File: src/rtl/bbx_pkg.sv
// Shared coordinate/box types and the grid, clamp and subsample helpers
// used by the bounding-box scoreboard.
package bbx_pkg;

    localparam int unsigned COORD_W   = 24;
    localparam int unsigned CNT_W_DEF = 32;
    localparam int unsigned SH_W      = 5;

    typedef logic signed [COORD_W-1:0]     coord_t;
    typedef logic [1:0][1:0][COORD_W-1:0]  box_t;

    typedef struct packed {
        logic in_valid;
        logic exp_valid;
        box_t box;
    } stage_t;

    // Lowest set bit wins when the mode is not one-hot; such cycles are flagged elsewhere.
    function automatic logic [1:0] ss_decode(input logic [3:0] ss);
        logic [1:0] lg2;
        lg2 = 2'd0;
        if (ss[0])      lg2 = 2'd3;
        else if (ss[1]) lg2 = 2'd2;
        else if (ss[2]) lg2 = 2'd1;
        return lg2;
    endfunction

    function automatic coord_t grid_floor(input coord_t v, input logic [SH_W-1:0] sh);
        coord_t mask;
        mask = ~((coord_t'(1) << sh) - coord_t'(1));
        return v & mask;
    endfunction

    function automatic coord_t clamp_lo(input coord_t v);
        return (v < coord_t'(0)) ? coord_t'(0) : v;
    endfunction

    function automatic coord_t clamp_hi(input coord_t v, input coord_t lim);
        return (v > lim) ? lim : v;
    endfunction

endpackage

File: src/rtl/bbx_ref.sv
// Combinational golden bounding box for one triangle: min/max, grid floor,
// screen clamp and degenerate-box rejection.
module bbx_ref
    import bbx_pkg::*;
#(
    parameter int unsigned RADIX = 10,
    parameter int unsigned VERTS = 3,
    parameter int unsigned AXIS  = 3
) (
    input  logic [VERTS-1:0][AXIS-1:0][COORD_W-1:0] verts,
    input  logic [1:0][COORD_W-1:0]                 screen,
    input  logic [1:0]                              ss_w_lg2,
    input  logic                                    in_valid,
    output box_t                                    box_c,
    output logic                                    valid_c
);

    coord_t lo_x, lo_y, hi_x, hi_y;
    coord_t ll_x, ll_y, ur_x, ur_y;
    logic [SH_W-1:0] sh;
    logic unused_bits;

    // Only x and y take part; z is carried through the port untouched.
    assign unused_bits = ^verts;

    always_comb begin
        lo_x = coord_t'(verts[0][0]);
        hi_x = lo_x;
        lo_y = coord_t'(verts[0][1]);
        hi_y = lo_y;
        for (int v = 1; v < VERTS; v++) begin
            if (coord_t'(verts[v][0]) < lo_x) lo_x = coord_t'(verts[v][0]);
            if (coord_t'(verts[v][0]) > hi_x) hi_x = coord_t'(verts[v][0]);
            if (coord_t'(verts[v][1]) < lo_y) lo_y = coord_t'(verts[v][1]);
            if (coord_t'(verts[v][1]) > hi_y) hi_y = coord_t'(verts[v][1]);
        end
        sh   = SH_W'(RADIX) - SH_W'(ss_w_lg2);
        ll_x = clamp_lo(grid_floor(lo_x, sh));
        ll_y = clamp_lo(grid_floor(lo_y, sh));
        ur_x = clamp_hi(grid_floor(hi_x, sh), coord_t'(screen[0]));
        ur_y = clamp_hi(grid_floor(hi_y, sh), coord_t'(screen[1]));
        box_c[0][0] = ll_x;
        box_c[0][1] = ll_y;
        box_c[1][0] = ur_x;
        box_c[1][1] = ur_y;
        valid_c = in_valid && (ur_x >= ll_x) && (ur_y >= ll_y);
    end

endmodule

File: config.mk
export PLATFORM = asap7
export DESIGN_NAME = bbx_ref
export DESIGN_NICKNAME = d
export VERILOG_FILES = /design/src/rtl/bbx_pkg.sv /design/src/rtl/bbx_ref.sv
export SDC_FILE = /design/constraint.sdc
export NUM_CORES = 1
export LEC_CHECK = 0
export ABC_CLOCK_PERIOD_IN_PS = 2490
export BUFFER_PORTS_ARGS = -buffer_cell BUFx2_ASAP7_75t_R
export CAP_MARGIN = 20
export CORE_MARGIN = 1
export CORE_UTILIZATION = 30
export CORNER = WC
export DETAILED_ROUTE_END_ITERATION = 8
export SLEW_MARGIN = 20
export SYNTH_ARGS = -nofsm -noshare
export SYNTH_HDL_FRONTEND = slang
export SYNTH_SLANG_ARGS = --single-unit
File: constraint.sdc
# times in ps, capacitances in fF
create_clock -name vclk -period 2490
set_input_delay 373.5 -clock vclk [all_inputs]
set_output_delay 373.5 -clock vclk [all_outputs]
set_load 10 [all_outputs]
File: asap7_excerpts/config.mk
# Excerpt of asap7/config.mk
# A value set with ?= is a default, which the design's own settings replace.
export DONT_USE_CELLS          = *x1p*_ASAP7* *xp*_ASAP7*
export DONT_USE_CELLS          += SDF* ICG*
export MIN_ROUTING_LAYER       ?= M2
export MIN_CLK_ROUTING_LAYER   ?= M4
export MAX_ROUTING_LAYER       ?= M7
File: asap7_excerpts/tech.lef
# Excerpt of asap7/lef/asap7_tech_1x_201209.lef
LAYER M2
  TYPE ROUTING ;
  DIRECTION HORIZONTAL ;
  WIDTH 0.018 ;
  PITCH 0.045 0.036 ;
END M2
LAYER M3
  TYPE ROUTING ;
  DIRECTION VERTICAL ;
  PITCH 0.036 ;
  WIDTH 0.018 ;
END M3
LAYER M4
  TYPE ROUTING ;
  DIRECTION HORIZONTAL ;
  PITCH 0.048 ;
  WIDTH 0.024 ;
END M4
LAYER M5
  TYPE ROUTING ;
  DIRECTION VERTICAL ;
  PITCH 0.048 ;
  WIDTH 0.024 ;
END M5
LAYER M6
  TYPE ROUTING ;
  DIRECTION HORIZONTAL ;
  PITCH 0.064 ;
  WIDTH 0.032 ;
END M6
LAYER M7
  TYPE ROUTING ;
  DIRECTION VERTICAL ;
  PITCH 0.064 ;
  WIDTH 0.032 ;
  TYPE ROUTING ;
  DIRECTION VERTICAL ;
END M7
# Excerpt of asap7/lef/asap7sc7p5t_28_R_1x_220121a.lef
SITE asap7sc7p5t
  CLASS CORE ;
  SIZE 0.054 BY 0.270 ;
END asap7sc7p5t
File: asap7_excerpts/setRC.tcl
# Excerpt of asap7/setRC.tcl
# kohm/um and fF/um, for estimates until the routed wires are extracted.
set_layer_rc -layer M2 -resistance 4.62311E-02 -capacitance 1.84542E-01
set_layer_rc -layer M3 -resistance 3.63251E-02 -capacitance 1.53955E-01
set_layer_rc -layer M4 -resistance 2.03083E-02 -capacitance 1.89434E-01
set_layer_rc -layer M5 -resistance 1.93005E-02 -capacitance 1.71593E-01
set_layer_rc -layer M6 -resistance 1.18619E-02 -capacitance 1.76146E-01
set_layer_rc -layer M7 -resistance 1.25311E-02 -capacitance 1.47030E-01
set_wire_rc -signal -resistance 3.23151E-02 -capacitance 1.73323E-01
set_wire_rc -clock -resistance 5.13971E-02 -capacitance 1.44549E-01
File: asap7_excerpts/cells.lib
/* Excerpt of the cell library that the flow read, with its values unchanged. Cells: for some kinds
   of gate, the type with the most total area after synthesis of run 1. It also covers part of the
   worst setup path after layout of run 1. Some of that path's arcs have their delay table, in full.
   Of an arc's conditions, only those that set its delay on the path are kept. All files have the
   units and conditions of the first. Everything else is left out. */
/* asap7/lib/NLDM/asap7sc7p5t_AO_RVT_SS_nldm_211120.lib.gz */
library (asap7sc7p5t_AO_RVT_SS_nldm_211120) {
  delay_model : table_lookup;
  capacitive_load_unit (1,ff);
  leakage_power_unit : "1pW";
  time_unit : "1ps";
  voltage_unit : "1V";
  input_threshold_pct_fall : 50;
  input_threshold_pct_rise : 50;
  nom_temperature : 100;
  nom_voltage : 0.63;
  output_threshold_pct_fall : 50;
  output_threshold_pct_rise : 50;
  slew_lower_threshold_pct_fall : 10;
  slew_lower_threshold_pct_rise : 10;
  slew_upper_threshold_pct_fall : 90;
  slew_upper_threshold_pct_rise : 90;
  operating_conditions (PVT_0P63V_100C) {
    process : 1;
    temperature : 100;
    voltage : 0.63;
  }
  lu_table_template (delay_template_7x7_x1) {
    variable_1 : input_net_transition;
    variable_2 : total_output_net_capacitance;
  }
  cell (AO21x1_ASAP7_75t_R) {
    area : 0.08748;
    leakage_power () {
      value : 1595.57;
    }
    pin (Y) {
      direction : output;
      function : "(A1 * A2) + (B)";
    }
    pin (A1) {
      direction : input;
      capacitance : 0.514506;
    }
    pin (A2) {
      direction : input;
      capacitance : 0.528252;
    }
    pin (B) {
      direction : input;
      capacitance : 0.529141;
    }
  }
  cell (AO32x1_ASAP7_75t_R) {
    area : 0.11664;
    pin (Y) {
      direction : output;
      function : "(A1 * A2 * A3) + (B1 * B2)";
      timing () {
        related_pin : "A3";
        timing_sense : positive_unate;
        timing_type : combinational;
        when : "(A1 * A2 * B1 * !B2)";
        cell_fall (delay_template_7x7_x1) {
          index_1 ("5, 10, 20, 40, 80, 160, 320");
          index_2 ("0.72, 1.44, 2.88, 5.76, 11.52, 23.04, 46.08");
          values ( \
            "44.4939, 49.8004, 58.4965, 73.722, 102.257, 158.285, 269.835", \
            "45.9461, 51.251, 59.9809, 75.2034, 103.741, 159.765, 271.318", \
            "48.4796, 53.771, 62.5539, 77.7741, 106.299, 162.331, 273.888", \
            "53.504, 58.8017, 67.57, 82.8114, 111.348, 167.387, 278.94", \
            "62.8079, 68.22, 76.9669, 92.2749, 120.799, 176.807, 288.352", \
            "76.1935, 81.9208, 91.1528, 106.802, 135.668, 191.775, 303.288", \
            "96.0535, 102.379, 112.27, 128.566, 157.689, 214.072, 325.856" \
          );
        }
      }
    }
    pin (A1) {
      direction : input;
      capacitance : 0.466978;
    }
    pin (A2) {
      direction : input;
      capacitance : 0.382854;
    }
    pin (A3) {
      direction : input;
      capacitance : 0.431154;
    }
    pin (B1) {
      direction : input;
      capacitance : 0.415392;
    }
    pin (B2) {
      direction : input;
      capacitance : 0.373094;
    }
  }
}
/* asap7/lib/NLDM/asap7sc7p5t_OA_RVT_SS_nldm_211120.lib.gz */
library (asap7sc7p5t_OA_RVT_SS_nldm_211120) {
  cell (OA21x2_ASAP7_75t_R) {
    area : 0.10206;
    leakage_power () {
      value : 2495.68;
    }
    pin (Y) {
      direction : output;
      function : "(A1 * B) + (A2 * B)";
    }
    pin (A1) {
      direction : input;
      capacitance : 0.513005;
    }
    pin (A2) {
      direction : input;
      capacitance : 0.542924;
    }
    pin (B) {
      direction : input;
      capacitance : 0.531608;
    }
  }
}
/* asap7/lib/NLDM/asap7sc7p5t_SIMPLE_RVT_SS_nldm_211120.lib.gz */
library (asap7sc7p5t_SIMPLE_RVT_SS_nldm_211120) {
  lu_table_template (delay_template_7x7_x1) {
    variable_1 : input_net_transition;
    variable_2 : total_output_net_capacitance;
  }
  cell (AND2x2_ASAP7_75t_R) {
    area : 0.08748;
    leakage_power () {
      value : 2258.46;
    }
    pin (Y) {
      direction : output;
      function : "(A * B)";
    }
    pin (A) {
      direction : input;
      capacitance : 0.447496;
    }
    pin (B) {
      direction : input;
      capacitance : 0.490388;
    }
  }
  cell (AND5x1_ASAP7_75t_R) {
    area : 0.11664;
    pin (Y) {
      direction : output;
      function : "(A * B * C * D * E)";
      timing () {
        related_pin : "A";
        timing_sense : positive_unate;
        timing_type : combinational;
        cell_rise (delay_template_7x7_x1) {
          index_1 ("5, 10, 20, 40, 80, 160, 320");
          index_2 ("5.76, 11.52, 23.04, 46.08, 92.16, 184.32, 368.64");
          values ( \
            "84.2674, 122.048, 195.987, 343.292, 637.623, 1226.16, 2403.26", \
            "85.2722, 123.07, 196.967, 344.279, 638.637, 1227.22, 2404.28", \
            "87.4629, 125.267, 199.185, 346.488, 640.855, 1229.38, 2406.51", \
            "92.9698, 130.766, 204.685, 351.999, 646.333, 1234.93, 2411.97", \
            "103.052, 140.857, 214.813, 362.128, 656.462, 1245.23, 2422.16", \
            "117.388, 156.116, 230.314, 377.585, 671.954, 1260.45, 2437.55", \
            "138.902, 177.246, 252.105, 399.992, 694.49, 1282.96, 2460.06" \
          );
        }
      }
    }
    pin (A) {
      direction : input;
      capacitance : 0.481024;
    }
    pin (B) {
      direction : input;
      capacitance : 0.433086;
    }
    pin (C) {
      direction : input;
      capacitance : 0.431762;
    }
    pin (D) {
      direction : input;
      capacitance : 0.431474;
    }
    pin (E) {
      direction : input;
      capacitance : 0.469494;
    }
  }
  cell (NAND2x1_ASAP7_75t_R) {
    area : 0.08748;
    leakage_power () {
      value : 1019.9;
    }
    pin (Y) {
      direction : output;
      function : "(!A) + (!B)";
    }
    pin (A) {
      direction : input;
      capacitance : 0.924899;
    }
    pin (B) {
      direction : input;
      capacitance : 0.924444;
    }
  }
  cell (XNOR2x2_ASAP7_75t_R) {
    area : 0.16038;
    leakage_power () {
      value : 3279.96;
    }
    pin (Y) {
      direction : output;
      function : "(A * B) + (!A * !B)";
      timing () {
        related_pin : "A";
        timing_sense : negative_unate;
        timing_type : combinational;
        when : "!B";
        cell_rise (delay_template_7x7_x1) {
          index_1 ("5, 10, 20, 40, 80, 160, 320");
          index_2 ("1.44, 2.88, 5.76, 11.52, 23.04, 46.08, 92.16");
          values ( \
            "43.5186, 48.7581, 58.3856, 77.0491, 114.019, 187.816, 335.283", \
            "44.8623, 50.1019, 59.7303, 78.3941, 115.365, 189.161, 336.629", \
            "47.3637, 52.6125, 62.2542, 80.9059, 117.876, 191.675, 339.121", \
            "51.9142, 57.16, 66.8156, 85.4626, 122.457, 196.25, 343.72", \
            "58.4976, 63.6819, 73.3939, 92.0307, 129.006, 202.801, 350.283", \
            "66.9093, 72.1929, 81.8669, 100.535, 137.536, 211.328, 358.795", \
            "77.7018, 83.0555, 92.7222, 111.45, 148.43, 222.225, 370.129" \
          );
        }
      }
    }
    pin (A) {
      direction : input;
      capacitance : 0.902191;
    }
    pin (B) {
      direction : input;
      capacitance : 0.858791;
    }
  }
}
== Word-level counts from Yosys, hierarchy flattened ==
Index checks and enable logic that the tools add are counted.

* Add/subtract/negate cells: 2
* Magnitude comparators: 14
* Shift-type cells: 1
* Mux-type cells: 12
* Bitwise operators: 5
* Reduce and logical (&&, ||, !) cells: 2

{| class="wikitable"
|+ Operators with widths
! kind !! number
|-
| $mux W24 || 12
|-
| $gt A24 B24 Y1 || 6
|-
| $and A24 B24 Y24 || 4
|-
| $lt A24 B24 Y1 || 4
|-
| $ge A24 B24 Y1 || 2
|-
| $lt A24 B1 Y1 const B || 2
|-
| $not A24 Y24 || 1
|-
| $shl A1 B5 Y24 const A || 1
|-
| $sub A24 B2 Y24 const B || 1
|-
| $sub A4 B2 Y5 const A || 1
|-
| $logic_and A1 B1 Y1 || 2
|}

* Bits in registers: 0
* Input bits: 267

== Logic depth before layout (Yosys ltp) ==
Gate-level depths: netlist of run 1.

* Depth in word-level cells: 10
* Gate-level depth with buffers: 32
* Gate-level depth less buffers: 24

== Least setup slack after synthesis of run 1 ==
Ideal clock, no wire load.

* Path kind: in2out
* Start point: input port verts[37] in the netlist's numbering
* End point: output port valid_c
* Arrival: 1800.1 ps
* Data required time: 2116.5 ps
* Setup slack: 316.4 ps
* Stages on the path: 29
* Buffers on the path: 5
* Cell sequence: BUFx2 > XNOR2x2 > AND4x1 > AND5x1 > AND3x1 > OA21x2 > OR3x1 > AND2x2 > BUFx3 > AO21x1 > XNOR2x2 > AND4x1 > OA211x2 > AO211x2 > BUFx2 > OA211x2 > AOI21x1 > XNOR2x2 > OR4x1 > OR3x1 > OA21x2 > BUFx2 > NAND2x1 > BUFx2 > AO21x1 > AO22x1 > AO31x2 > OR4x1 > AND3x2

{| class="wikitable"
|+ RTL lines
! item !! line !! RTL
|-
| start: declaration || bbx_ref.sv:10 || <nowiki>input logic [VERTS-1:0][AXIS-1:0][COORD_W-1:0] verts,</nowiki>
|-
| end: declaration || bbx_ref.sv:15 || <nowiki>output logic valid_c</nowiki>
|}

== Worst setup path after layout of run 1 ==
* Start point: input port verts[118] in the netlist's numbering
* End point: output port valid_c

* Word-level cells in the longest chain between the ends: 9
* Elaborated cells on any way between the ends: 16
* Classes of those cells: order compare (7); mux (6); bitwise (2); reduce/logical (1)

{| class="wikitable"
|+ Ends and longest elaborated chain
! item !! line !! RTL
|-
| $gt A24 B24 Y1 / $lt A24 B24 Y1 (equally long branches) || bbx_ref.sv:35, bbx_ref.sv:34 ||
|-
| $mux W24, on equally long branches || bbx_ref.sv:35, bbx_ref.sv:34 ||
|-
| $gt A24 B24 Y1 / $lt A24 B24 Y1 (equally long branches) || bbx_ref.sv:35, bbx_ref.sv:34 ||
|-
| $mux W24, on equally long branches || bbx_ref.sv:35, bbx_ref.sv:34 ||
|-
| $and A24 B24 Y24 || bbx_pkg.sv:31 || <nowiki>return v & mask;</nowiki>
|-
| $gt A24 B24 Y1 / $lt A24 B1 Y1 (equally long branches) || bbx_pkg.sv:39, bbx_pkg.sv:35 ||
|-
| $mux W24, on equally long branches || bbx_pkg.sv:39, bbx_pkg.sv:35 ||
|-
| $ge A24 B24 Y1 (*) || bbx_ref.sv:46 || <nowiki>valid_c = in_valid && (ur_x >= ll_x) && (ur_y >= ll_y);</nowiki>
|-
| $logic_and A1 B1 Y1 (*) || bbx_ref.sv:46 ||
|}

Mark *: on every way between the ends. The rest lies on a longest branch, timed or not.

== Use of the excerpt's cells after synthesis of run 1 ==
{| class="wikitable"
|+ Cells by type
! cell type !! number !! total area (sq um)
|-
| AO21x1 || 167 || 14.609
|-
| OA21x2 || 142 || 14.493
|-
| XNOR2x2 || 79 || 12.670
|-
| NAND2x1 || 140 || 12.247
|-
| AND2x2 || 107 || 9.360
|-
| AO32x1 || 14 || 1.633
|-
| AND5x1 || 10 || 1.166
|-
| types not in the excerpt (41) || 1036 || 103.518
|-
| total || 1695 || 169.697
|}

== Slew, load and delay along the final worst setup path of run 1 ==
With extracted wires. A load is pins plus wire; the timer also models wire resistance, so a delay can differ from the table's value at that load.

* Path kind: in2out
* Arrival at the input port: 373.5 ps

{| class="wikitable"
|+ Arc by arc
! cell type !! timing arc !! edges !! wire delay to the input (ps) !! slew at the input (ps) !! load capacitance (fF) !! cell delay (ps)
|-
| BUFx2 || A to Y || fall to fall || 0.0 || 0.1 || 5.04 || 36.4
|-
| XNOR2x2 || A to Y || fall to rise || 0.3 || 33.6 || 1.22 || 49.7
|-
| AND4x1 || B to Y || rise to rise || 0.1 || 18.2 || 1.59 || 51.8
|-
| AND5x1 || A to Y || rise to rise || 0.2 || 35.0 || 2.83 || 72.2
|-
| AND3x1 || B to Y || rise to rise || 0.6 || 54.4 || 1.89 || 53.9
|-
| OAI21x1 || B to Y || rise to fall || 0.1 || 37.3 || 3.34 || 33.9
|-
| AND3x1 || B to Y || fall to fall || 0.5 || 42.6 || 13.45 || 93.8
|-
| BUFx5 || A to Y || fall to fall || 0.3 || 149.8 || 19.00 || 94.0
|-
| OA21x2 || A1 to Y || fall to fall || 4.3 || 59.0 || 1.23 || 47.5
|-
| AOI21x1 || B to Y || fall to rise || 0.1 || 20.2 || 3.97 || 40.2
|-
| XNOR2x2 || B to Y || rise to fall || 0.7 || 75.9 || 0.59 || 65.0
|-
| AND4x1 || C to Y || fall to fall || 0.0 || 15.0 || 4.24 || 43.7
|-
| [5 not listed] || - || - || - || - || - || -
|-
| OR3x1 || A to Y || fall to fall || 0.1 || 39.7 || 0.63 || 48.0
|-
| AO32x1 || A3 to Y || fall to fall || 0.1 || 17.7 || 0.86 || 48.9
|-
| AO221x1 || B2 to Y || fall to fall || 0.1 || 19.7 || 2.25 || 55.9
|-
| AO221x2 || C to Y || fall to fall || 0.5 || 35.3 || 2.55 || 66.5
|-
| BUFx3 || A to Y || fall to fall || 0.2 || 29.3 || 26.04 || 73.0
|-
| AND2x2 || A to Y || fall to fall || 5.5 || 102.5 || 2.99 || 64.4
|-
| OA211x2 || A2 to Y || fall to fall || 0.3 || 28.2 || 1.24 || 54.0
|-
| MAJx2 || C to Y || fall to fall || 0.1 || 23.4 || 0.79 || 44.0
|-
| OA211x2 || A2 to Y || fall to fall || 0.1 || 15.6 || 1.58 || 51.9
|-
| OR4x1 || C to Y || fall to fall || 0.3 || 24.9 || 0.76 || 59.8
|-
| AND3x2 || A to Y || fall to fall || 0.1 || 22.3 || 0.55 || 27.7
|-
| BUFx2 || A to Y || fall to fall || 0.0 || 9.7 || 10.38 || 52.7
|}

* Arrival: 2066.1 ps
* Data required time: 2116.5 ps
* Setup slack: 50.4 ps

==> run metrics, run 1 <==
GR peak layer=M2; gp weighted congestion=between 0.6 and 0.7; HP Class=input port to output port; Fillers=2795; top fanout value on the critical path=38; TNS Setup=0 ps; synth warn=1; multi-input logic area=151.7 sq um; core box area=approximately 560 sq um; die width=25.78 um; min cycle time layout=2440 ps; hpwl dp=approximately 4700 um; cts hold-fix bufs=0; Worst-Margin Slew=around 220 ps; Port Buffers=276; most frequent cell after synthesis=INVx1; Worst Path Required=2117 ps; Die Area=approximately 660 sq um; Vias/cell=8.272; kind of critical path=input port to output port; Die Y=about 26 um; drt drc=0; via count=between 15000 and 20000; synthesized area=169.7 sq um; Hold Violations, Final=0; vias in the first global route=around 15000; final setup fails=0; # clk buffers=0; Final WS setup=50.41 ps; wire per inst=2.644 um; most frequent cells after synthesis=INVx1 (182), AO21x1 (167), OA21x2 (142), NAND2x1 (140), AND2x2 (107); slowest CP cell=AO21x2; leading area contributor after synthesis=AO21x1; Startpoint Class=input port; syn_area_per_cell=0.1001 sq um; Initial Utilization=~30%; fmax=about 410 MHz; endpoint type of the worst setup path=output port; Slew headroom=31.22%; final period utilization=97.98%; final wirelength=5439 um; total leakage power=~2000 nW; Inserted Diodes=0; Distinct cells, synth=48; Power Density=687.7 nW/um^2; Area Growth Syn to Fin=10.59%; Critical Path AT=between 2000 and 2500 ps; TritonRoute pass-1 iters=4; gr usage total=9.251%; status=finished clean; overall power=0.0001291 W; GRT M3 Usage=18.74%; register area=0 sq um; Top-Level Pins=around 360; M2 Use GR=20.64%; top post-synthesis cells by area=AO21x1 (8.6%), OA21x2 (8.5%), XNOR2x2 (7.5%); final net count=around 2200; max-slew violations=0; Seq/Total Area, Yosys=0%; unrepaired setup endpoints after global routing=no; largest net degree at the start of global routing=39; First DRT Iteration DRCs=344; top cell type's share of synthesized area=8.609%; GRT overflow=0; cells after synthesis=1695; share of cells above drive strength 1=45.88%; max cap viols=0; Detail Route Antenna Nets=0; FP Rows=87; first-pass GRT wire length=8048 um; worst vdd ir=0.0001780 V; Crit path largest cell delay=approximately 110 ps; pre-CTS setup slack=between 20 and 30 ps; M4 Use GR=2.876%; Seq cells=0
cell families (layout without fill, tap and decap cells):
| kind of cell | count (synthesis) | in the layout | synth area share, % |
|---|---|---|---|
| other | 1 | 16 | 0.02578 |
| buffers and inverters | 310 | 483 | 10.65 |
| adder cells (fa/ha/maj) | 48 | 48 | 3.712 |
| XOR/XNOR | 86 | 86 | 8.145 |
| AO/OA/AOI/OAI | 616 | 616 | 42.62 |
| AND/OR/NAND/NOR | 634 | 634 | 34.85 |
critical path, delay by kind of cell:
kind,cells,cell delay [ps]
fa+ha+maj,1,44
compound gates,12,646
xor+xnor,2,115
simple gates,9,515
buf+inv,5,349
cell type report:
type | count | share of cell area (%)
Multi-Input combinational cell | 1384 | 80.82
Tap cell | 174 | 2.704
Inverter | 182 | 4.242
Tie cell | 16 | 0.3729
Timing Repair Buffer | 301 | 11.86
repair_timing:
action	4_1_cts	5_1_grt
setup endpoints to repair	0	1
setup buffers	0	0
gates resized for setup	0	1
endpoints found under the hold margin	0	0
power breakdown:
group	switching (W)	internal [W]	leakage, nW
sequential	0	0	0
clock	0	0	0
combinational	0.0000720	0.0000551	2000
per-stage QoR:
stage          area, sq um  util [%]  std cells  hold slack, ps
2_1_floorplan        170.4         -       1710           798.6
3_3_place_gp         187.4     33.66       2055           845.7
3_5_place_dp         187.6     33.69       2057           845.8
4_1_cts              187.6     33.69       2057           845.9
5_1_grt              187.7     33.70       2057           848.1
6_report             187.7     33.70       2057           845.8
worst paths after layout:
| kind | depth (start not counted) | from | slack (ps) | endpoint |
|---|---|---|---|---|
| max | 29 | verts[118] | 50 | valid_c |
| min | 3 | screen[30] | 846 | box_c[78] |
routing by layer:
metal / vias up / share of wire (%) / wire length, um
M4: 186 / 12 / 640
M6: 0 / 0 / 0
M1: 6491 / - / -
M3: 1167 / 47 / 2559
M7: - / 0 / 0
M2: 9171 / 36 / 1969
M5: 0 / 4.9 / 269
cell usage in the layout, fill, tap and decap left out, drive strengths merged, types with 12 or more instances in the layout:
cell type / n
BUF: 301
INV: 182
AO21: 168
OA21: 142
NAND2: 140
AND2: 107
OR3: 88
XNOR2: 81
AND3: 79
OA211: 76
NOR2: 64
MAJ: 48
OR2: 42
AND4: 38
AOI21: 37
OR4: 34
OAI21: 32
AO22: 27
AO221: 25
AOI22: 16
TIELO: 16
AO32: 14
AO211: 14
AOI211: 12
NAND3: 12
NOR3: 12
Note: power is estimated with default switching activity, not from simulation.
==> run 2, diff against run 1 <==
- PLACE_DENSITY: unset -> 0.63
- REMOVE_ABC_BUFFERS: unset -> 1
==> run metrics, run 2 (same netlist as run 1, synthesis figures left out) <==
HP Class=input port to output port (unchanged); post-CTS resize count=0 (unchanged); TritonRoute pass-1 iters=4 (unchanged); register area=0 sq um (unchanged); Critical Path AT=2049 ps (was 2066 ps); slowest CP cell=AO221x2 (was AO21x2); final net count=2156 (was 2152); Die Area=664.8 sq um (unchanged); Fillers=2739 (was 2795); wire per inst=2.598 um (was 2.644 um); final period utilization=97.28% (was 97.98%); final setup fails=0 (unchanged); Seq cells=0 (unchanged); final wirelength=5355 um (was 5439 um); core box area=556.9 sq um (unchanged); hpwl dp=4596 um (was 4696 um); status=finished clean (unchanged); TNS Setup=0 ps (unchanged); Vias/cell=8.338 (was 8.272); Startpoint Class=input port (unchanged); first-pass GRT wire length=7955 um (was 8048 um); endpoint type of the worst setup path=output port (unchanged); FP Rows=87 (unchanged); die width=25.78 um (unchanged); First DRT Iteration DRCs=415 (was 344); total leakage power=2010 nW (was 2002 nW); multi-input logic area=151.6 sq um (was 151.7 sq um); most frequent cells in the layout=BUFx2 (294), INVx1 (182), AO21x1 (165) (was BUFx2 (291), INVx1 (182), AO21x1 (165)); unrepaired setup endpoints after global routing=no (unchanged); Worst Path Required=2117 ps (about the same); share of cells above drive strength 1=45.95% (was 45.88%); drt drc=0 (unchanged); gr usage total=9.057% (was 9.251%); Initial Utilization=30.47% (unchanged); GRT overflow=0 (unchanged); Inserted Diodes=0 (unchanged); largest net degree at the start of global routing=27 (was 39); # clk buffers=0 (unchanged); gp weighted congestion=0.6062 (was 0.6014); worst vdd ir=0.0001432 V (was 0.0001780 V); fmax=412.8 MHz (was 409.9 MHz); Worst-Margin Slew=217.1 ps (was 220.1 ps); Core Util, Final=33.76% (was 33.70%); Port Buffers=276 (unchanged); vias in the first global route=15209 (was 15245); most common cell after layout, fill and taps aside=BUFx2 (unchanged); via count=17184 (was 17015); hold slack=845.5 ps (was 845.8 ps); min cycle time layout=2422 ps (was 2440 ps); Area Growth Syn to Fin=10.79% (was 10.59%); max-slew violations=0 (unchanged); Slew headroom=32.15% (was 31.22%); Die Y=25.78 um (unchanged); max cap viols=0 (unchanged); Detail Route Antenna Nets=0 (unchanged); kind of critical path=input port to output port (unchanged); top fanout value on the critical path=20 (was 38); Crit path largest cell delay=103 ps (was 106 ps); Top-Level Pins=364 (unchanged); Hold Violations, Final=0 (unchanged); Power Density=687.8 nW/um^2 (was 687.7 nW/um^2); CP most frequent cell=AND4x1
run 2: through the flow:
| step | instance area (sq um) | setup slack, ps | cells | power (W) |
|---|---|---|---|---|
| floorplan | 160.2 | -225.1 | 1582 | 0.0001032 |
| global route | 188.0 | 31.09 | 2061 | 0.0001337 |
| detailed placement | 187.8 | 58.50 | 2058 | 0.0001282 |
| finish | 188.0 | 67.65 | 2061 | 0.0001293 |
| global placement | 187.8 | 68.74 | 2058 | 0.0001272 |
| CTS | 187.8 | 56.08 | 2058 | 0.0001284 |
run 2: where the power goes:
part	switching [W]	internal [W]	leakage (nW)
combinational	0.0000720	0.0000553	2010
clock	0	0	0
sequential	0	0	0
total	0.0000720	0.0000553	2010
run 2: worst paths after layout:
kind,start,endpoint,slack [ps],cells past startpoint
max,verts[37],valid_c,68,29
min,screen[28],box_c[76],846,3
run 2: repair_timing:
action / CTS / global route
hold buffers: 0 / 0
setup buffers: 0 / 1
endpoints found under the setup margin: 0 / 1
run 2: final cells by class:
cell class	count	share of cell area, %
Tie cell	16	0.3722
Timing Repair Buffer	305	12.05
Tap cell	174	2.699
Inverter	182	4.234
Multi-Input combinational cell	1384	80.64
run 2: critical path: cells and delay by family:
kind / cells / cell delay [ps]
AOI/OAI and AO/OA: 10 / 581
xor gates and xnor gates: 1 / 49
buffers and inverters: 5 / 335
and+or+nand+nor: 13 / 694
run 2: routing by layer:
layer,part of all wire (%),up-vias,track usage [%],wire [um]
M7,0,-,0,0
M6,0,0,0,0
M5,5.0,0,2.646,270
M4,10,195,1.473,545
M3,48,1229,18.73,2569
M2,37,9258,20.89,1969
M1,-,6502,-,-
==> run 3, diff against run 2 <==
==> constraint.sdc (replaced) <==
# times in ps, capacitances in fF
create_clock -name vclk -period 2490
set_input_delay 249 -clock vclk [all_inputs]
set_output_delay 249 -clock vclk [all_outputs]
set_load 10 [all_outputs]
==> run metrics, run 3 (same netlist as run 1, synthesis figures left out) <==
Worst Path Required=2241 ps (was 2117 ps); Area Growth Syn to Fin=10.22% (was 10.79%); hpwl dp=4542 um (was 4596 um); Initial Utilization=30.47% (unchanged); cts hold-fix bufs=0 (unchanged); Power Density=688.1 nW/um^2 (was 687.8 nW/um^2); via count=17082 (was 17184); Critical Path AT=2015 ps (was 2049 ps); Vias/cell=8.337 (was 8.338); Fillers=2770 (was 2739); Inserted Diodes=0 (unchanged); wire per inst=2.591 um (was 2.598 um); vias in the first global route=15252 (was 15209); Detail Route Antenna Nets=0 (unchanged); Die Y=25.78 um (unchanged); endpoint type of the worst setup path=output port (unchanged); Worst-Margin Slew=240.5 ps (was 217.1 ps); final net count=2144 (was 2156); Die Area=664.8 sq um (unchanged); drt drc=0 (unchanged); kind of critical path=input port to output port (unchanged); min cycle time layout=2264 ps (was 2422 ps); first-pass GRT wire length=7945 um (was 7955 um); Slew headroom=24.83% (was 32.15%); TNS Setup=0 ps (unchanged); status=finished clean (unchanged); max cap viols=0 (unchanged); Hold Violations, Final=0 (unchanged); most common cell after layout, fill and taps aside=BUFx2 (unchanged); post-route cell area=187.0 sq um (was 188.0 sq um); unrepaired setup endpoints after global routing=no (unchanged); FP Rows=87 (unchanged); max-slew violations=0 (unchanged); most frequent cells in the layout=BUFx2 (287), INVx1 (182), AO21x1 (165) (was BUFx2 (294), INVx1 (182), AO21x1 (165)); top fanout value on the critical path=36 (was 20); First DRT Iteration DRCs=380 (was 415); HP Class=input port to output port (unchanged); final period utilization=90.93% (was 97.28%); worst vdd ir=0.0001929 V (was 0.0001432 V); fmax=441.7 MHz (was 412.8 MHz); Seq cells=0 (unchanged); Port Buffers=276 (unchanged); core box area=556.9 sq um (unchanged); total leakage power=1990 nW (was 2010 nW); die width=25.78 um (unchanged); GRT overflow=0 (unchanged); Placed Instance Area=186.4 sq um (was 187.8 sq um); share of cells above drive strength 1=45.60% (was 45.95%); TritonRoute pass-1 iters=4 (unchanged); # clk buffers=0 (unchanged); largest net degree at the start of global routing=45 (was 27); final wirelength=5308 um (was 5355 um); post-CTS resize count=0 (unchanged); register area=0 sq um (unchanged); final setup fails=0 (unchanged); gr usage total=9.023% (was 9.057%); Startpoint Class=input port (unchanged); Post-CTS Setup Bufs=0 (unchanged); Top-Level Pins=364 (unchanged); gp weighted congestion=0.6059 (was 0.6062)
-- run 3: area by class of cell --
type                       instances  area [sq um]  share of cell area [%]
inverter                         182         7.961                   4.256
tap                              174         5.074                   2.713
tie                               16        0.6998                  0.3742
multi-input combinational       1384         151.6                   81.06
timing repair buffer             293         21.68                   11.59
-- run 3: final timing paths --
path  slack, ps       start  cells past startpoint        end
min         597  screen[29]                      3  box_c[77]
max         226   verts[37]                     28    valid_c
-- run 3: report_power, final --
part           switching (W)  internal [W]
clock network              0             0
registers                  0             0
logic              0.0000718     0.0000549
total              0.0000718     0.0000549
-- run 3: through the flow --
stage	util, %	hold WS [ps]	power, W	std cells	setup slack (ps)
finish	33.59	596.6	0.0001287	2049	225.9
global route	33.59	598.1	0.0001332	2049	180.7
CTS	33.48	596.4	0.0001277	2045	234.1
detailed placement	33.48	596.3	0.0001275	2045	235.9
global placement	33.48	595.9	0.0001264	2045	247.4
floorplan	-	549.6	0.0001032	1582	23.93
-- run 3: layer usage --
| metal | up-vias | track usage, % | wire (um) |
|---|---|---|---|
| M1 | 6477 | - | - |
| M2 | 9148 | 20.33 | 1892 |
| M3 | 1280 | 18.86 | 2569 |
| M4 | 177 | 1.819 | 582 |
| M5 | 0 | 2.549 | 263 |
| M6 | 0 | 0 | 0 |
| M7 | - | 0 | 0 |
-- run 3: worst max-delay path, cell delays in order --
cell and delay, ps:
BUFx2 39, XNOR2x2 50, AND4x1 56, AND5x1 71, AND3x1 51, OA21x2 47, OR3x1 85, BUFx2 83
AO22x1 46, AND4x1 53, AND5x1 63, AND5x1 70, AND4x1 59, AO21x1 36, AO21x2 122, AOI211x1 121
AO32x1 85, OR2x2 43, NOR3x1 27, AO221x2 83, BUFx2 98, AND3x1 57, AO21x1 39, XNOR2x2 62
AO32x1 57, OR4x1 57, AND3x2 29, BUFx2 53
